===== src/rtl/load_ctrl_if.sv =====
// Command, AXI read and SRAM write signals of the load controller.
// master is the controller side, slave is the requester/AXI/SRAM environment.
interface load_ctrl_if;
    logic [1:0]  req_vld;
    logic [1:0]  req_rdy;
    logic [15:0] req_id;
    logic [23:0] req_dram_addr;
    logic [15:0] req_len;
    logic [5:0]  req_size;
    logic [15:0] req_sram_addr;

    logic [7:0]  axi_arid;
    logic [11:0] axi_araddr;
    logic [7:0]  axi_arlen;
    logic [2:0]  axi_arsize;
    logic [1:0]  axi_arburst;
    logic        axi_arvld;
    logic        axi_arrdy;

    logic [7:0]  axi_rid;
    logic [31:0] axi_rdata;
    logic [1:0]  axi_rresp;
    logic        axi_rlast;
    logic        axi_rvld;
    logic        axi_rrdy;

    logic        sram_vld;
    logic        sram_wen;
    logic [7:0]  sram_addr;
    logic [31:0] sram_din;

    logic        done_vld;
    logic        done_req;
    logic        done_err;
    logic        busy;

    modport master (
        input  req_vld, req_id, req_dram_addr, req_len, req_size, req_sram_addr,
        output req_rdy,
        output axi_arid, axi_araddr, axi_arlen, axi_arsize, axi_arburst, axi_arvld,
        input  axi_arrdy,
        input  axi_rid, axi_rdata, axi_rresp, axi_rlast, axi_rvld,
        output axi_rrdy,
        output sram_vld, sram_wen, sram_addr, sram_din,
        output done_vld, done_req, done_err, busy
    );

    modport slave (
        output req_vld, req_id, req_dram_addr, req_len, req_size, req_sram_addr,
        input  req_rdy,
        input  axi_arid, axi_araddr, axi_arlen, axi_arsize, axi_arburst, axi_arvld,
        output axi_arrdy,
        output axi_rid, axi_rdata, axi_rresp, axi_rlast, axi_rvld,
        input  axi_rrdy,
        input  sram_vld, sram_wen, sram_addr, sram_din,
        input  done_vld, done_req, done_err, busy
    );
endinterface


===== src/rtl/load_ctrl.sv =====
// Load controller: round-robin grant of two loaders, one AXI read burst per command, beats to SRAM.
// Define LOAD_CTRL_RETRY_EN to re-issue errored bursts up to MAX_RETRY times.
module load_ctrl #(
    parameter int unsigned MAX_RETRY = 2
) (
    input logic         clk,
    input logic         rst,
    load_ctrl_if.master bus
);

    typedef enum logic [2:0] {StIdle, StAr, StData, StResp, StDone} state_e;

    state_e      state_q, state_d;
    logic        ptr_q, ptr_d;
    logic        gnt_q, gnt_d;
    logic        pick;
    logic [7:0]  id_q, id_d;
    logic [11:0] addr_q, addr_d;
    logic [7:0]  len_q, len_d;
    logic [2:0]  size_q, size_d;
    logic [7:0]  base_q, base_d;
    logic [7:0]  beat_cnt_q, beat_cnt_d;
    logic        err_q, err_d;
    logic        wr_en;
    logic        at_len;
    logic [1:0]  req_rdy;
    logic        arvld;
    logic        rrdy;
    logic        sram_vld_q;
    logic [7:0]  sram_addr_q;
    logic [31:0] sram_din_q;

    if (MAX_RETRY > 7) begin : gen_max_retry_range
        $error("MAX_RETRY must be in 0..7");
    end

`ifdef LOAD_CTRL_RETRY_EN
    localparam logic [2:0] MaxRetry = 3'(MAX_RETRY);
    logic [2:0] retry_cnt_q, retry_cnt_d;
`endif

    always_comb begin
        state_d    = state_q;
        ptr_d      = ptr_q;
        gnt_d      = gnt_q;
        id_d       = id_q;
        addr_d     = addr_q;
        len_d      = len_q;
        size_d     = size_q;
        base_d     = base_q;
        beat_cnt_d = beat_cnt_q;
        err_d      = err_q;
        req_rdy    = 2'b00;
        arvld      = 1'b0;
        rrdy       = 1'b0;
        wr_en      = 1'b0;
        pick       = bus.req_vld[ptr_q] ? ptr_q : ~ptr_q;
        at_len     = (beat_cnt_q == len_q);
`ifdef LOAD_CTRL_RETRY_EN
        retry_cnt_d = retry_cnt_q;
`endif
        unique case (state_q)
            StIdle: begin
                if (|bus.req_vld) begin
                    req_rdy = pick ? 2'b10 : 2'b01;
                    gnt_d   = pick;
                    id_d    = pick ? bus.req_id[15:8]         : bus.req_id[7:0];
                    addr_d  = pick ? bus.req_dram_addr[23:12] : bus.req_dram_addr[11:0];
                    len_d   = pick ? bus.req_len[15:8]        : bus.req_len[7:0];
                    size_d  = pick ? bus.req_size[5:3]        : bus.req_size[2:0];
                    base_d  = pick ? bus.req_sram_addr[15:8]  : bus.req_sram_addr[7:0];
`ifdef LOAD_CTRL_RETRY_EN
                    retry_cnt_d = 3'd0;
`endif
                    state_d = StAr;
                end
            end
            StAr: begin
                arvld = 1'b1;
                if (bus.axi_arrdy) begin
                    beat_cnt_d = 8'd0;
                    err_d      = 1'b0;
                    state_d    = StData;
                end
            end
            StData: begin
                rrdy = 1'b1;
                if (bus.axi_rvld) begin
                    if (bus.axi_rid == id_q) begin
                        wr_en      = 1'b1;
                        beat_cnt_d = beat_cnt_q + 8'd1;
                        // A length/rlast disagreement still ends the burst, but flags it.
                        if ((bus.axi_rresp != 2'b00) || (bus.axi_rlast != at_len)) begin
                            err_d = 1'b1;
                        end
                        if (bus.axi_rlast || at_len) begin
                            state_d = StResp;
                        end
                    end else begin
                        err_d = 1'b1;
                    end
                end
            end
            StResp: begin
`ifdef LOAD_CTRL_RETRY_EN
                if (err_q && (retry_cnt_q < MaxRetry)) begin
                    retry_cnt_d = retry_cnt_q + 3'd1;
                    state_d     = StAr;
                end else begin
                    state_d = StDone;
                end
`else
                state_d = StDone;
`endif
            end
            StDone: begin
                ptr_d   = ~gnt_q;
                state_d = StIdle;
            end
            default: state_d = StIdle;
        endcase
    end

    always_ff @(posedge clk) begin
        if (rst) begin
            state_q     <= StIdle;
            ptr_q       <= 1'b0;
            gnt_q       <= 1'b0;
            id_q        <= '0;
            addr_q      <= '0;
            len_q       <= '0;
            size_q      <= '0;
            base_q      <= '0;
            beat_cnt_q  <= '0;
            err_q       <= 1'b0;
            sram_vld_q  <= 1'b0;
            sram_addr_q <= '0;
            sram_din_q  <= '0;
`ifdef LOAD_CTRL_RETRY_EN
            retry_cnt_q <= '0;
`endif
        end else begin
            state_q     <= state_d;
            ptr_q       <= ptr_d;
            gnt_q       <= gnt_d;
            id_q        <= id_d;
            addr_q      <= addr_d;
            len_q       <= len_d;
            size_q      <= size_d;
            base_q      <= base_d;
            beat_cnt_q  <= beat_cnt_d;
            err_q       <= err_d;
            sram_vld_q  <= wr_en;
            if (wr_en) begin
                sram_addr_q <= base_q + beat_cnt_q;
                sram_din_q  <= bus.axi_rdata;
            end
`ifdef LOAD_CTRL_RETRY_EN
            retry_cnt_q <= retry_cnt_d;
`endif
        end
    end

    assign bus.req_rdy     = req_rdy;
    assign bus.axi_arid    = id_q;
    assign bus.axi_araddr  = addr_q;
    assign bus.axi_arlen   = len_q;
    assign bus.axi_arsize  = size_q;
    assign bus.axi_arburst = 2'b01;
    assign bus.axi_arvld   = arvld;
    assign bus.axi_rrdy    = rrdy;
    assign bus.sram_vld    = sram_vld_q;
    assign bus.sram_wen    = sram_vld_q;
    assign bus.sram_addr   = sram_addr_q;
    assign bus.sram_din    = sram_din_q;
    assign bus.done_vld    = (state_q == StDone);
    assign bus.done_req    = (state_q == StDone) & gnt_q;
    assign bus.done_err    = (state_q == StDone) & err_q;
    assign bus.busy        = (state_q != StIdle);

endmodule


===== src/flat_wrapper.sv =====
// flat-port wrapper written by rule: the top's interface ports become plain ports
module load_ctrl_flat 
#(
    parameter int unsigned MAX_RETRY = 2
)
  (clk, rst, bus_req_vld, bus_req_id, bus_req_dram_addr, bus_req_len, bus_req_size, bus_req_sram_addr, bus_req_rdy, bus_axi_arid, bus_axi_araddr, bus_axi_arlen, bus_axi_arsize, bus_axi_arburst, bus_axi_arvld, bus_axi_arrdy, bus_axi_rid, bus_axi_rdata, bus_axi_rresp, bus_axi_rlast, bus_axi_rvld, bus_axi_rrdy, bus_sram_vld, bus_sram_wen, bus_sram_addr, bus_sram_din, bus_done_vld, bus_done_req, bus_done_err, bus_busy);
  load_ctrl_if bus_i ();
  input logic clk;
  input logic rst;
  input wire logic [$bits(bus_i.req_vld)-1:0] bus_req_vld;
  input wire logic [$bits(bus_i.req_id)-1:0] bus_req_id;
  input wire logic [$bits(bus_i.req_dram_addr)-1:0] bus_req_dram_addr;
  input wire logic [$bits(bus_i.req_len)-1:0] bus_req_len;
  input wire logic [$bits(bus_i.req_size)-1:0] bus_req_size;
  input wire logic [$bits(bus_i.req_sram_addr)-1:0] bus_req_sram_addr;
  output wire logic [$bits(bus_i.req_rdy)-1:0] bus_req_rdy;
  output wire logic [$bits(bus_i.axi_arid)-1:0] bus_axi_arid;
  output wire logic [$bits(bus_i.axi_araddr)-1:0] bus_axi_araddr;
  output wire logic [$bits(bus_i.axi_arlen)-1:0] bus_axi_arlen;
  output wire logic [$bits(bus_i.axi_arsize)-1:0] bus_axi_arsize;
  output wire logic [$bits(bus_i.axi_arburst)-1:0] bus_axi_arburst;
  output wire logic [$bits(bus_i.axi_arvld)-1:0] bus_axi_arvld;
  input wire logic [$bits(bus_i.axi_arrdy)-1:0] bus_axi_arrdy;
  input wire logic [$bits(bus_i.axi_rid)-1:0] bus_axi_rid;
  input wire logic [$bits(bus_i.axi_rdata)-1:0] bus_axi_rdata;
  input wire logic [$bits(bus_i.axi_rresp)-1:0] bus_axi_rresp;
  input wire logic [$bits(bus_i.axi_rlast)-1:0] bus_axi_rlast;
  input wire logic [$bits(bus_i.axi_rvld)-1:0] bus_axi_rvld;
  output wire logic [$bits(bus_i.axi_rrdy)-1:0] bus_axi_rrdy;
  output wire logic [$bits(bus_i.sram_vld)-1:0] bus_sram_vld;
  output wire logic [$bits(bus_i.sram_wen)-1:0] bus_sram_wen;
  output wire logic [$bits(bus_i.sram_addr)-1:0] bus_sram_addr;
  output wire logic [$bits(bus_i.sram_din)-1:0] bus_sram_din;
  output wire logic [$bits(bus_i.done_vld)-1:0] bus_done_vld;
  output wire logic [$bits(bus_i.done_req)-1:0] bus_done_req;
  output wire logic [$bits(bus_i.done_err)-1:0] bus_done_err;
  output wire logic [$bits(bus_i.busy)-1:0] bus_busy;
  assign bus_i.req_vld = bus_req_vld;
  assign bus_i.req_id = bus_req_id;
  assign bus_i.req_dram_addr = bus_req_dram_addr;
  assign bus_i.req_len = bus_req_len;
  assign bus_i.req_size = bus_req_size;
  assign bus_i.req_sram_addr = bus_req_sram_addr;
  assign bus_req_rdy = bus_i.req_rdy;
  assign bus_axi_arid = bus_i.axi_arid;
  assign bus_axi_araddr = bus_i.axi_araddr;
  assign bus_axi_arlen = bus_i.axi_arlen;
  assign bus_axi_arsize = bus_i.axi_arsize;
  assign bus_axi_arburst = bus_i.axi_arburst;
  assign bus_axi_arvld = bus_i.axi_arvld;
  assign bus_i.axi_arrdy = bus_axi_arrdy;
  assign bus_i.axi_rid = bus_axi_rid;
  assign bus_i.axi_rdata = bus_axi_rdata;
  assign bus_i.axi_rresp = bus_axi_rresp;
  assign bus_i.axi_rlast = bus_axi_rlast;
  assign bus_i.axi_rvld = bus_axi_rvld;
  assign bus_axi_rrdy = bus_i.axi_rrdy;
  assign bus_sram_vld = bus_i.sram_vld;
  assign bus_sram_wen = bus_i.sram_wen;
  assign bus_sram_addr = bus_i.sram_addr;
  assign bus_sram_din = bus_i.sram_din;
  assign bus_done_vld = bus_i.done_vld;
  assign bus_done_req = bus_i.done_req;
  assign bus_done_err = bus_i.done_err;
  assign bus_busy = bus_i.busy;
  load_ctrl #(.MAX_RETRY(MAX_RETRY)) u_core (.clk(clk), .rst(rst), .bus(bus_i));
endmodule

===== config.mk =====
export PLATFORM = asap7
export DESIGN_NAME = load_ctrl_flat
export DESIGN_NICKNAME = d
export VERILOG_FILES = /design/src/rtl/load_ctrl_if.sv /design/src/rtl/load_ctrl.sv /design/src/flat_wrapper.sv
export SDC_FILE = /design/constraint.sdc
export NUM_CORES = 1
export LEC_CHECK = 0
export BUFFER_PORTS_ARGS = -buffer_cell BUFx2_ASAP7_75t_R
export CELL_PAD_IN_SITES_DETAIL_PLACEMENT = 0
export CELL_PAD_IN_SITES_GLOBAL_PLACEMENT = 1
export CORE_MARGIN = 1.5
export CORE_UTILIZATION = 41
export CORNER = BC
export DETAILED_ROUTE_END_ITERATION = 8
export PLACE_DENSITY = 0.93
export SLEW_MARGIN = 10
export SYNTH_ARGS = -nofsm -noshare
export SYNTH_HDL_FRONTEND = slang
export SYNTH_SLANG_ARGS = --single-unit

===== constraint.sdc =====
# times in ps, capacitances in fF
create_clock -name clk -period 552 [get_ports clk]
set_input_delay 110.4 -clock clk [delete_from_list [all_inputs] [get_ports clk]]
set_output_delay 110.4 -clock clk [all_outputs]
set_load 5 [all_outputs]

===== asap7_excerpts/config.mk =====
# From asap7/config.mk (excerpt)
# The design's config.mk overrides what is set with ?=.
export DONT_USE_CELLS          = *x1p*_ASAP7* *xp*_ASAP7*
export DONT_USE_CELLS          += SDF* ICG*
export IO_PLACER_H             ?= M4
export IO_PLACER_V             ?= M5
export PLACE_DENSITY ?= 0.60
export MIN_ROUTING_LAYER       ?= M2
export MIN_CLK_ROUTING_LAYER   ?= M4
export MAX_ROUTING_LAYER       ?= M7

===== asap7_excerpts/tech.lef =====
# From asap7/lef/asap7_tech_1x_201209.lef (excerpt)
LAYER M2
  TYPE ROUTING ;
  DIRECTION HORIZONTAL ;
  WIDTH 0.018 ;
  PITCH 0.045 0.036 ;
END M2
LAYER M3
  TYPE ROUTING ;
  DIRECTION VERTICAL ;
  PITCH 0.036 ;
  WIDTH 0.018 ;
END M3
LAYER M4
  TYPE ROUTING ;
  DIRECTION HORIZONTAL ;
  PITCH 0.048 ;
  WIDTH 0.024 ;
END M4
LAYER M5
  TYPE ROUTING ;
  DIRECTION VERTICAL ;
  PITCH 0.048 ;
  WIDTH 0.024 ;
END M5
LAYER M6
  TYPE ROUTING ;
  DIRECTION HORIZONTAL ;
  PITCH 0.064 ;
  WIDTH 0.032 ;
END M6
LAYER M7
  TYPE ROUTING ;
  DIRECTION VERTICAL ;
  PITCH 0.064 ;
  WIDTH 0.032 ;
  TYPE ROUTING ;
  DIRECTION VERTICAL ;
END M7
# From asap7/lef/asap7sc7p5t_28_R_1x_220121a.lef (excerpt)
SITE asap7sc7p5t
  CLASS CORE ;
  SIZE 0.054 BY 0.270 ;
END asap7sc7p5t

===== asap7_excerpts/setRC.tcl =====
# From asap7/setRC.tcl (excerpt)
# Resistance in kohm and capacitance in fF, per um of wire. Final timing uses extracted values instead.
set_layer_rc -layer M2 -resistance 4.62311E-02 -capacitance 1.84542E-01
set_layer_rc -layer M3 -resistance 3.63251E-02 -capacitance 1.53955E-01
set_layer_rc -layer M4 -resistance 2.03083E-02 -capacitance 1.89434E-01
set_layer_rc -layer M5 -resistance 1.93005E-02 -capacitance 1.71593E-01
set_layer_rc -layer M6 -resistance 1.18619E-02 -capacitance 1.76146E-01
set_layer_rc -layer M7 -resistance 1.25311E-02 -capacitance 1.47030E-01
set_wire_rc -signal -resistance 3.23151E-02 -capacitance 1.73323E-01
set_wire_rc -clock -resistance 5.13971E-02 -capacitance 1.44549E-01

===== asap7_excerpts/cells.lib =====
/* An excerpt, not the whole library; the values are those that the flow read. Cells: for some kinds
   of gate, the type with the most total area after synthesis of the first run. It also covers part
   of the worst setup path after synthesis of the first run. Some of that path's arcs have their
   delay table, with only the index points near the path's slews and loads. All files have the units
   and conditions of the first. Everything else is left out. */
/* asap7/lib/NLDM/asap7sc7p5t_AO_RVT_FF_nldm_211120.lib.gz */
library (asap7sc7p5t_AO_RVT_FF_nldm_211120) {
  delay_model : table_lookup;
  capacitive_load_unit (1,ff);
  leakage_power_unit : "1pW";
  time_unit : "1ps";
  voltage_unit : "1V";
  input_threshold_pct_fall : 50;
  input_threshold_pct_rise : 50;
  nom_temperature : 0;
  nom_voltage : 0.77;
  output_threshold_pct_fall : 50;
  output_threshold_pct_rise : 50;
  slew_lower_threshold_pct_fall : 10;
  slew_lower_threshold_pct_rise : 10;
  slew_upper_threshold_pct_fall : 90;
  slew_upper_threshold_pct_rise : 90;
  operating_conditions (PVT_0P77V_0C) {
    process : 1;
    temperature : 0;
    voltage : 0.77;
  }
  lu_table_template (delay_template_7x7_x1) {
    variable_1 : input_net_transition;
    variable_2 : total_output_net_capacitance;
  }
  cell (AO21x1_ASAP7_75t_R) {
    area : 0.08748;
    leakage_power () {
      value : 82.0151;
    }
    pin (Y) {
      direction : output;
      function : "(A1 * A2) + (B)";
      timing () {
        related_pin : "A1";
        timing_sense : positive_unate;
        timing_type : combinational;
        cell_fall (delay_template_7x7_x1) {
          index_1 ("5, 10");
          index_2 ("0.72, 1.44");
          values ( \
            "14.2571, 16.4411", \
            "15.7496, 17.9323" \
          );
        }
      }
    }
    pin (A1) {
      direction : input;
      capacitance : 0.620008;
    }
    pin (A2) {
      direction : input;
      capacitance : 0.634173;
    }
    pin (B) {
      direction : input;
      capacitance : 0.634463;
    }
  }
}
/* asap7/lib/NLDM/asap7sc7p5t_INVBUF_RVT_FF_nldm_220122.lib.gz */
library (asap7sc7p5t_INVBUF_RVT_FF_nldm_211120) {
  lu_table_template (delay_template_7x7_x1) {
    variable_1 : input_net_transition;
    variable_2 : total_output_net_capacitance;
  }
  cell (BUFx2_ASAP7_75t_R) {
    area : 0.0729;
    pin (Y) {
      direction : output;
      function : "A";
      timing () {
        related_pin : "A";
        timing_sense : positive_unate;
        timing_type : combinational;
        cell_fall (delay_template_7x7_x1) {
          index_1 ("5, 10, 20");
          index_2 ("2.88, 5.76, 11.52");
          values ( \
            "15.6055, 19.421, 26.363", \
            "17.2451, 21.0313, 27.9712", \
            "20.3794, 24.1683, 31.066" \
          );
        }
      }
    }
    pin (A) {
      direction : input;
      capacitance : 0.577042;
    }
  }
  cell (INVx1_ASAP7_75t_R) {
    area : 0.04374;
    leakage_power () {
      value : 32.6162;
    }
    pin (Y) {
      direction : output;
      function : "!A";
      timing () {
        related_pin : "A";
        timing_sense : negative_unate;
        timing_type : combinational;
        cell_fall (delay_template_7x7_x1) {
          index_1 ("5, 10");
          index_2 ("0.72, 1.44, 2.88");
          values ( \
            "4.69356, 6.37879, 9.72935", \
            "5.91043, 7.93671, 11.3697" \
          );
        }
      }
    }
    pin (A) {
      direction : input;
      capacitance : 0.683716;
    }
  }
}
/* asap7/lib/NLDM/asap7sc7p5t_OA_RVT_FF_nldm_211120.lib.gz */
library (asap7sc7p5t_OA_RVT_FF_nldm_211120) {
  cell (OA211x2_ASAP7_75t_R) {
    area : 0.11664;
    leakage_power () {
      value : 109.87;
    }
    pin (Y) {
      direction : output;
      function : "(A1 * B * C) + (A2 * B * C)";
    }
    pin (A1) {
      direction : input;
      capacitance : 0.541166;
    }
    pin (A2) {
      direction : input;
      capacitance : 0.570419;
    }
    pin (B) {
      direction : input;
      capacitance : 0.437017;
    }
    pin (C) {
      direction : input;
      capacitance : 0.447261;
    }
  }
}
/* asap7/lib/NLDM/asap7sc7p5t_SIMPLE_RVT_FF_nldm_211120.lib.gz */
library (asap7sc7p5t_SIMPLE_RVT_FF_nldm_250407) {
  lu_table_template (delay_template_7x7) {
    variable_1 : input_net_transition;
    variable_2 : total_output_net_capacitance;
  }
  cell (NAND2x1_ASAP7_75t_R) {
    area : 0.08748;
    cell_leakage_power : 73.0228;
    leakage_power () {
      value : 73.0228;
    }
    pin (Y) {
      direction : output;
      function : "(!A) + (!B)";
    }
    pin (A) {
      direction : input;
      capacitance : 1.07898;
    }
    pin (B) {
      direction : input;
      capacitance : 1.08055;
    }
  }
  cell (NOR2x1_ASAP7_75t_R) {
    area : 0.08748;
    pin (Y) {
      direction : output;
      function : "(!A * !B)";
      timing () {
        related_pin : "A";
        timing_sense : negative_unate;
        timing_type : combinational;
        cell_rise (delay_template_7x7) {
          index_1 ("10, 20");
          index_2 ("2.88, 5.76");
          values ( \
            "13.8263, 21.2394", \
            "16.2116, 23.694" \
          );
        }
      }
    }
    pin (A) {
      direction : input;
      capacitance : 1.08944;
    }
    pin (B) {
      direction : input;
      capacitance : 1.10419;
    }
  }
}
/* asap7/lib/NLDM/asap7sc7p5t_SEQ_RVT_FF_nldm_220123.lib */
library (asap7sc7p5t_SEQ_RVT_FF_nldm_220123) {
  cell (DFFHQNx1_ASAP7_75t_R) {
    area : 0.2916;
    leakage_power () {
      value : 150.698;
    }
    pin (QN) {
      direction : output;
      function : "IQN";
    }
    pin (CLK) {
      direction : input;
      capacitance : 0.52201;
    }
    pin (D) {
      direction : input;
      capacitance : 0.62135;
    }
    ff (IQN,IQNN) {
      clocked_on : "CLK";
      next_state : "!D";
    }
  }
}

### The excerpt's cells in the synthesized netlist of the first run

Instances and area
* DFFHQNx1: number 94, area of all instances 27.410 sq um
* OA211x2: number 80, area of all instances 9.331 sq um
* NAND2x1: number 88, area of all instances 7.698 sq um
* AO21x1: number 53, area of all instances 4.636 sq um
* INVx1: number 94, area of all instances 4.112 sq um
* BUFx2: number 42, area of all instances 3.062 sq um
* NOR2x1: number 10, area of all instances 0.875 sq um
* other types (25): number 140, area of all instances 16.111 sq um
* total: number 601, area of all instances 73.235 sq um

### Cell delays on the worst setup path before layout of the first run

No wires, ideal clock.

* path kind: input to output
* input arrival: 110.4 ps

Arcs
* INVx1: arc A->Y, edges rise->fall, input slew 0.0 ps, load 1.17 fF, cell delay 4.3 ps
* AO21x1: arc A1->Y, edges fall->fall, input slew 6.3 ps, load 0.58 fF, cell delay 14.2 ps
* BUFx2: arc A->Y, edges fall->fall, input slew 7.0 ps, load 5.70 fF, cell delay 20.0 ps
* BUFx2: arc A->Y, edges fall->fall, input slew 17.1 ps, load 5.96 fF, cell delay 23.5 ps
* NOR2x1: arc A->Y, edges fall->rise, input slew 17.9 ps, load 5.00 fF, cell delay 21.2 ps

* arrival time: 193.6 ps
* data required time: 441.6 ps
* slack: 248.0 ps

==> results of run 1 <==
through the flow:
stage                     hold WS, ps  total power, mW
after floorplan                  47.4            0.681
after global placement           45.2            0.758
after detailed placement         46.4            0.759
after CTS                        47.1            0.953
after global routing             51.2            0.978
final                            47.3            0.947
critical path: stages:
cell,delay (ps)
BUFx2,14
INVx1,9
AO21x2,57
NOR2x1,26
BUFx2,26
routing by layer:
metal | track usage, % | routed length [um] | vias to the layer above | part of all wire (%)
M1 | - | - | 2292 | -
M5 | 4.08 | 143 | 0 | 8.7
M4 | 4.03 | 214 | 120 | 13
M3 | 12.5 | 656 | 343 | 40
M6 | 0 | 0 | 0 | 0
M7 | 0 | 0 | - | 0
M2 | 15.8 | 633 | 2748 | 38
cell usage in the layout, fill, tap and decap left out, drive strengths merged, types with 2 or more instances in the layout:
master	instances
AND2	43
AND3	7
AO21	53
AOI21	6
AOI211	2
BUF	224
DFFHQN	94
INV	98
MAJ	6
NAND2	88
NOR2	10
OA21	3
OA211	80
OA22	2
OAI21	4
OR2	4
OR3	6
OR4	9
OR5	3
XNOR2	14
XOR2	16
registers in the layout (all words and copies together), names as in the netlist:
| register | cells |
|---|---|
| u_core.bus.sram_addr | 8 |
| u_core.ptr_q | 1 |
| u_core.gnt_q | 1 |
| u_core.bus.axi_arsize | 3 |
| u_core.state_q | 3 |
| u_core.err_q | 1 |
| u_core.bus.axi_arid | 8 |
| u_core.bus.axi_arlen | 8 |
| u_core.bus.sram_din | 32 |
| u_core.beat_cnt_q | 8 |
| u_core.bus.axi_araddr | 12 |
| u_core.base_q | 8 |
| u_core.bus.sram_vld | 1 |
synthesized netlist by cell type, drive strengths merged, types with 2 or more instances:
master / count
MAJ: 6
AOI211: 2
BUF: 49
OA22: 2
XNOR2: 14
OR4: 9
OR5: 3
OA211: 80
NOR2: 10
AND2: 43
NAND2: 88
OA21: 3
OAI21: 4
AND3: 7
XOR2: 16
DFFHQN: 94
AO21: 53
OR2: 4
INV: 94
OR3: 6
AOI21: 6
how the worst max path moves through the flow:
| stage | start | endpoint | slack, ps | depth (start not counted) |
|---|---|---|---|---|
| floorplan | bus_req_vld[1] | bus_req_rdy[0] | 248 | 5 |
| global placement | bus_axi_rid[0] | u_core.bus.sram_din[20]$_SDFFE_PP0P_ | 167 | 8 |
| detailed placement | bus_axi_rid[0] | u_core.bus.sram_din[24]$_SDFFE_PP0P_ | 164 | 8 |
| CTS | u_core.state_q[0]$_SDFFE_PP0P_ | bus_req_rdy[1] | 188 | 5 |
| global route | u_core.state_q[0]$_SDFFE_PP0P_ | bus_req_rdy[1] | 180 | 5 |
| finish | bus_req_vld[1] | bus_req_rdy[1] | 191 | 5 |
cell families (layout without fill, tap and decap cells):
family | count (synthesis) | in the layout | synth area share [%]
AO/OA/AOI/OAI | 154 | 154 | 22.8
XOR/XNOR | 30 | 30 | 6.65
adder cells (fa/ha/maj) | 7 | 7 | 1.35
buffers and inverters | 143 | 322 | 10.9
flip-flops | 94 | 94 | 37.4
other | 2 | 2 | 0.119
AND/OR/NAND/NOR | 171 | 171 | 20.8
final cells by class:
type	instances	area (sq um)
repair buffers	212	15.6
clock buffers	12	2.03
clock inverters	4	0.365
tie cells	2	0.0875
fillers	977	86.2
multi-input cells	362	37.8
flip-flops and latches	94	27.4
well taps	98	2.86
inverters	94	4.11
power breakdown:
| part | internal, mW | switching, mW |
|---|---|---|
| clock | 0.104 | 0.0957 |
| sequential | 0.326 | 0.0445 |
| combinational | 0.183 | 0.193 |
| total | 0.613 | 0.334 |
==> impl_metrics.json, run 1 <==
{
  "status": "finished clean",
  "viasPerCell": 6.27,
  "cp_max_fo": 41,
  "ir_worst_vdd_uv": 3270,
  "grt_start_max_net_pins": 46,
  "tns_ps": 0,
  "initial_utilization_pct": 41.5,
  "path_clk_slew_ps": 22,
  "hold_viol_final": 0,
  "r2r_cells": 7,
  "numCtsBuffers": 9,
  "ys_warn_count": 1,
  "placed_cells": 862,
  "final_nets": 903,
  "worst_slew_margin_rel_pct": 51.9,
  "drive_gt1_share_pct": 50.8,
  "fin_skew_ps": 4.10,
  "final_area_sq_um": 90.3,
  "fin_ws_ps": 191,
  "pre_cts_slack_ps": 164,
  "syn_avg_cell_area_sq_um": 0.122,
  "cts_sinks": 94,
  "io_buffers": 207,
  "grt-ovfl-total": 0,
  "powerDensity_nw_per_um2": 10500,
  "first_iter_violations": 142,
  "yosysUniqueCellTypes": 32,
  "dp_hpwl_um": 1280,
  "n_antenna_cell": 0,
  "num_io_pins": 210,
  "clk_latency_ps": 50,
  "syn2layout_area_growth_pct": 23.2,
  "worstSetupStartpointType": "input pin",
  "fp.dieW_um": 16.4,
  "min_period_ps": 361,
  "ys_seq_area_share_pct": 37.4,
  "slew_violations": 0,
  "synthTopCellsByArea": "DFFHQNx1, OA211x2, NAND2x1",
  "finish.utilization_pct": 51.1,
  "ctsHoldBuffers": 0,
  "fp.dieArea_sq_um": 268,
  "wire_per_inst_um": 1.88,
  "ys.flop_type": "DFFHQNx1",
  "p_leak_nw": 57.8,
  "holdPathStages": 2,
  "ctsRootBufferMaster": "BUFx4",
  "drtPass1Iterations": 4,
  "worstMarginPinSlew_ps": 154,
  "grt_pass1_wl_um": 2530,
  "min_to": "u_core.ptr_q$_SDFFE_PP0P_",
  "instances_no_fill": 878,
  "place.gp.congestion": 0.562,
  "synth.top_cell.area_share_pct": 37.4,
  "hold_path_class": "flop to flop",
  "cts.repair.resized": 0,
  "r2r_setup_slack_ps": 232,
  "via_count": 5503,
  "r2r-end": "u_core.bus.sram_din[24]$_SDFFE_PP0P_",
  "wl_um": 1650,
  "grt_pass1_vias": 5201,
  "antenna_left": 0,
  "drc": 0,
  "min-delay-start": "u_core.gnt_q$_SDFFE_PP0P_",
  "ys_seq_elements": 94,
  "cp-end-kind": "primary output",
  "synth_nets": 729,
  "core_sq_um": 176,
  "rows": 49,
  "post-cts-setup-buffers": 0,
  "cap_violations": 0,
  "worstSetupPathType": "input pin to primary output",
  "arrival_ps": 251,
  "synth_top_cell_by_area": "DFFHQNx1",
  "place_area_sq_um": 87.9,
  "rsz0062_at_grt": "false",
  "regToRegStartpoint": "u_core.bus.axi_arid[0]$_SDFFE_PP0P_",
  "cts_tree": "done",
  "fin_crit_sh_pct": 65.4,
  "clk_path_buf_depth": 2,
  "fp.dieH_um": 16.4,
  "htree_levels": 3,
  "cp_data_required_time_ps": 442,
  "async_flop_share_pct": 0,
  "grt_usage_pct": 7.33,
  "finalSetupViolations": 0,
  "clock.fmax_ghz": 2.77,
  "syn_inst": 601,
  "synth_area_sq_um": 73.2
}
(Power assumes the default switching activity.)
==> run 2, diff against run 1 <==
- ABC_AREA: unset -> 1
- CORE_UTILIZATION: 41 -> 40
- PLACE_DENSITY: 0.93 -> 0.89
- clock period: 552 -> 340 ps (I/O delays scaled with it)
==> run 2 against run 1 <==
Net effect: combinational power rose by 82%; sequential cell count did not move; via count increased by 7.9%; non-clock buffer count up 3; global-route usage grew 0.13 points; synthesized cell count increased by 14%; critical path type is now flop to primary output; critical endpoint unchanged.
==> impl_metrics.json, run 2 <==
{
  "fin_crit_sh_pct": 93.5,
  "synth.top_cell.area_share_pct": 33.4,
  "rows": 52,
  "via_count": 5940,
  "num_io_pins": 210,
  "worstSetupPathType": "flop to primary output",
  "worstPathCellList": "NAND2x2 > INVx4 > NAND2x2 > NOR2x2 > AND2x4 > BUFx2",
  "place.gp.congestion": 0.555,
  "cts_tree": "done",
  "async_flop_share_pct": 0,
  "m2Wirelength_um": 806,
  "most-common-layout-cells": "BUFx2, INVx1, DFFHQNx1",
  "fp.dieArea_sq_um": 300,
  "syn_inst": 686,
  "initial_utilization_pct": 41.0,
  "ys_warn_count": 1,
  "cts_sinks": 94,
  "holdWs_ps": 26.3,
  "instances_no_fill": 974,
  "clk_path_buf_depth": 2,
  "fin_skew_ps": 3.99,
  "min_period_ps": 318,
  "cp_data_required_time_ps": 272,
  "fp.dieW_um": 17.3,
  "post-cts-setup-buffers": 0,
  "worstSetupStartpointType": "flop",
  "syn_avg_cell_area_sq_um": 0.120,
  "wl_m3_um": 715,
  "pre_cts_slack_ps": 67.9,
  "clock.fmax_ghz": 3.15,
  "n_antenna_cell": 0,
  "grt-ovfl-total": 0,
  "dp_hpwl_um": 1480,
  "ys_top_cells_by_count": "INVx1, DFFHQNx1, AOI21x1",
  "viasPerCell": 6.10,
  "ir_worst_vdd_uv": 4660,
  "ctsHoldBuffers": 0,
  "p_leak_nw": 61.0,
  "first_iter_violations": 88,
  "status": "finished clean",
  "final_area_sq_um": 98.6,
  "final_nets": 993,
  "slew_violations": 0,
  "tns_ps": 0,
  "yosysUniqueCellTypes": 31,
  "cp-end-kind": "primary output",
  "worstMarginPinSlew_ps": 115,
  "place_area_sq_um": 96.6,
  "worst_slew_margin_rel_pct": 64.0,
  "path_clk_slew_ps": 25,
  "core_sq_um": 200,
  "grt_pass1_vias": 5569,
  "cp_max_fo": 21,
  "largest_reg_flops": 32,
  "hold_path_class": "input pin to flop",
  "finish.utilization_pct": 49.3,
  "grt_pass1_wl_um": 2890,
  "fp.dieH_um": 17.3,
  "crit_slowest_cell": "DFFHQNx1",
  "antenna_left": 0,
  "wl_um": 1880,
  "cts.repair.resized": 0,
  "ys_seq_area_share_pct": 33.4,
  "drtPass1Iterations": 3,
  "ys_seq_elements": 94,
  "io_buffers": 207,
  "grt_usage_pct": 7.45,
  "grt_start_max_net_pins": 52,
  "ctsRootBufferMaster": "BUFx4",
  "numCtsBuffers": 9,
  "synth_most_common_cell": "INVx1",
  "dr_wl_m4_um": 296,
  "synth_top_cell_by_area": "DFFHQNx1",
  "placed_cells": 957,
  "fin_ws_ps": 22.2,
  "finalSetupViolations": 0,
  "synth_nets": 814,
  "powerDensity_nw_per_um2": 15200,
  "final_common_cell": "BUFx2",
  "drive_gt1_share_pct": 41.3,
  "r2r_setup_slack_ps": 92,
  "synthTopCellsByArea": "DFFHQNx1, AOI21x1, INVx1",
  "ys.flop_type": "DFFHQNx1",
  "wire_per_inst_um": 1.93,
  "htree_levels": 3,
  "cap_violations": 0,
  "p_total_mw": 1.50,
  "crit_path_frequent_cell": "NAND2x2",
  "arrival_ps": 250,
  "synth_area_sq_um": 82.0,
  "rsz0062_at_grt": "false",
  "syn2layout_area_growth_pct": 20.2,
  "hold_viol_final": 0,
  "clk_latency_ps": 50,
  "critical-path-max-stage-delay_ps": 58,
  "drc": 0
}
==> run 2: cell types whose count changed in the layout (fill, tap and decap cells not counted), sizes merged, moves of 6 or more <==
cell   previous run  this run
OA21              3        46
OR3               6         0
NAND2            88        46
AO22              0        39
AND2             43        14
OA211            80         2
AO21             53        45
NOR2             10        42
INV              98       150
OR4               9         3
AND3              7        42
XOR2             16        23
AOI21             6        59
==> run 2: cells by family after synthesis <==
group / synth area share, %
other: 0.107
buffers and inverters: 13.3
DFF: 33.4
and+or+nand+nor: 18.5
AOI/OAI and AO/OA: 26.0
adders and majority gates: 0.729
xor gates and xnor gates: 8.02
==> run 2: critical path: cells and delay by family (launching register included) <==
family                 cells  cell delay, ps
flip-flops                 1              58
AND/OR/NAND/NOR            4              99
buffers and inverters      2              36
==> run 2: path summary, 6_finish.rpt <==
check,startpoint,to,cells after the start
hold / removal,bus_axi_rdata[16],u_core.bus.sram_din[16]$_SDFFE_PP0P_,3
hold reg to reg,u_core.err_q$_SDFFE_PP0P_,u_core.err_q$_SDFFE_PP0P_,1
setup reg to reg,u_core.state_q[1]$_SDFFE_PP0P_,u_core.bus.sram_addr[6]$_SDFFE_PP0P_,6
setup / recovery,u_core.state_q[0]$_SDFFE_PP0P_,bus_req_rdy[1],6
==> run 2: area by class of cell <==
type,instances,area (sq um)
Tie cell,2,0.0875
Timing Repair Buffer,215,15.9
Tap cell,104,3.03
Fill cell,1111,102
Sequential cell,94,27.4
Clock buffer,11,1.27
Multi-Input combinational cell,397,43.7
Inverter,146,6.49
Clock inverter,5,0.685
==> run 2: metal layers <==
metal	part of all wire, %	GRT usage (%)
M2	43	17.6
M3	38	11.5
M5	3.5	2.27
M4	16	5.93
M6	0	0
M7	0	0
==> run 2: power by group <==
group / switching (mW) / internal [mW]
Clock: 0.159 / 0.102
Combinational: 0.393 / 0.292
Sequential: 0.0491 / 0.502
==> run 3, diff against run 2 <==
- CORE_UTILIZATION: 40 -> 36
- PLACE_DENSITY: 0.89 -> 0.85
- clock period: 340 -> 280 ps (I/O delays scaled with it)
==> run 3 against run 2 <==
Net effect: count of clock-buffer cells in the layout up 2; clock power up 50%; sequential power grew 21%; final cell count is 1.4% higher; critical path depth is the same; clock skew up 0.59 ps; combinational power grew 26%; power rose by 28%; via count is 1.2% higher; routed wire length increased by 2.2%; sequential share of layout area decreased by 0.40 points.
==> impl_metrics.json, run 3 (synthesis results as in run 2) <==
{
  "io_buffers": 207,
  "cp-end-kind": "primary output",
  "fp.dieArea_sq_um": 327,
  "cp_max_fo": 21,
  "fillers": 1187,
  "worst_slew_margin_rel_pct": 69.8,
  "crit_path_frequent_cell": "NAND2x2",
  "fp.dieW_um": 18.1,
  "grt-ovfl-total": 0,
  "grt_usage_pct": 7.05,
  "crit_slowest_cell": "DFFHQNx2",
  "first_iter_violations": 70,
  "drc": 0,
  "p_total_mw": 1.92,
  "initial_utilization_pct": 36.7,
  "grt_pass1_vias": 5770,
  "n_antenna_cell": 0,
  "via_count": 6013,
  "most-common-layout-cells": "BUFx2, INVx1, DFFHQNx1",
  "fp.dieH_um": 18.1,
  "core_sq_um": 224,
  "place_area_sq_um": 97.3,
  "final_common_cell": "BUFx2",
  "grt_start_max_net_pins": 42,
  "grt_pass1_wl_um": 2950,
  "drive_gt1_share_pct": 42.1,
  "numCtsBuffers": 9,
  "ir_worst_vdd_uv": 5300,
  "cp.buffers_inverters": 2,
  "p_leak_nw": 62.6,
  "place.gp.congestion": 0.544,
  "htree_levels": 3,
  "slew_violations": 0,
  "antenna_left": 0,
  "path_clk_slew_ps": 23,
  "hold_path_class": "input pin to flop",
  "clk_path_buf_depth": 2,
  "wl_um": 1920,
  "drtPass1Iterations": 4,
  "arrival_ps": 217,
  "worstSetupStartpointType": "flop",
  "cap_violations": 0,
  "final_area_sq_um": 100,
  "critical-path-max-stage-delay_ps": 52,
  "cts_sinks": 94,
  "cts_tree": "done",
  "min_period_ps": 273,
  "num_io_pins": 210,
  "viasPerCell": 6.09,
  "final_nets": 1001,
  "largest_reg_flops": 32,
  "status": "finished clean",
  "fin_skew_ps": 4.58,
  "worstMarginPinSlew_ps": 96.5,
  "rows": 55,
  "finalSetupViolations": 0,
  "clk_latency_ps": 52,
  "dp_hpwl_um": 1540,
  "ctsRootBufferMaster": "BUFx4",
  "cp_data_required_time_ps": 224,
  "powerDensity_nw_per_um2": 19100,
  "clock.fmax_ghz": 3.66,
  "syn2layout_area_growth_pct": 22.1,
  "hold_viol_final": 0,
  "worstPathCellList": "NAND2x2 > INVx4 > NAND2x2 > NOR2x2 > AND2x4 > BUFx2",
  "ctsHoldBuffers": 0,
  "worstSetupPathType": "flop to primary output",
  "fin_crit_sh_pct": 97.6,
  "wire_per_inst_um": 1.95,
  "crit_family": "simple AND/OR/NAND/NOR gates"
}
run 3: cell count changes in the layout (fill, tap and decap cells not counted), sizes merged:
cell / delta
BUF: +11
INV: -2
NOR2: -1
run 3: worst register-to-register path, stage delays in order, from the launching register on:
cell	delay (ps)
DFFHQNx1	68
NOR2x2	37
AND2x2	28
NAND2x1	14
BUFx3	34
AOI21x1	35
AOI21x1	11
run 3: worst paths after layout:
check / from / endpoint / slack (ps) / cells after the start
max: u_core.state_q[2]$_SDFFE_PP0P_ / bus_req_rdy[0] / 7 / 6
min: bus_axi_rdata[14] / u_core.bus.sram_din[14]$_SDFFE_PP0P_ / 15 / 3
max reg2reg: u_core.state_q[1]$_SDFFE_PP0P_ / u_core.bus.sram_addr[7]$_SDFFE_PP0P_ / 44 / 6
min reg2reg: u_core.err_q$_SDFFE_PP0P_ / u_core.err_q$_SDFFE_PP0P_ / 37 / 1
run 3: layout make-up:
class | instances | area [sq um] | area share (%)
clock buffer | 13 | 2.03 | 2.02
clock inverter | 3 | 0.525 | 0.524
inverter | 146 | 6.49 | 6.48
multi-input combinational | 396 | 43.6 | 43.6
sequential | 94 | 27.4 | 27.4
tap | 110 | 3.21 | 3.20
tie | 2 | 0.0875 | 0.0873
timing repair buffer | 224 | 16.8 | 16.7
run 3: what timing repair did:
item                                    CTS  global route
pin swaps                                 0             0
setup buffers                             0             3
resized for setup                         1             1
endpoints found under the setup margin    2             2
run 3: power breakdown:
part / internal, mW / switching, mW
logic: 0.376 / 0.486
clock network: 0.198 / 0.193
registers: 0.610 / 0.0539
run 3: metal layers:
layer | vias up | track usage [%] | share of wire [%] | wire length, um
M7 | - | 0 | 0 | 0
M6 | 0 | 0 | 0 | 0
M5 | 2 | 2.14 | 3.5 | 67
M4 | 72 | 6.11 | 18 | 351
M3 | 387 | 11.2 | 38 | 731
M2 | 3023 | 15.8 | 40 | 773
M1 | 2529 | - | - | -
run 3: per-stage QoR:
| stage | TNS [ps] | hold WS (ps) | instances | setup slack [ps] | util [%] |
|---|---|---|---|---|---|
| final | 0 | 14.9 | 988 | 6.72 | 44.8 |
| after global placement | 0 | 37.0 | 969 | 42.1 | 43.5 |
| after floorplan | 0 | 35.1 | 686 | 71.7 | - |
| after CTS | 0 | 13.5 | 985 | 0.161 | 44.6 |
| after detailed placement | 0 | 36.9 | 969 | 40.2 | 43.5 |
| after global routing | -1.03 | 13.0 | 988 | -1.03 | 44.8 |
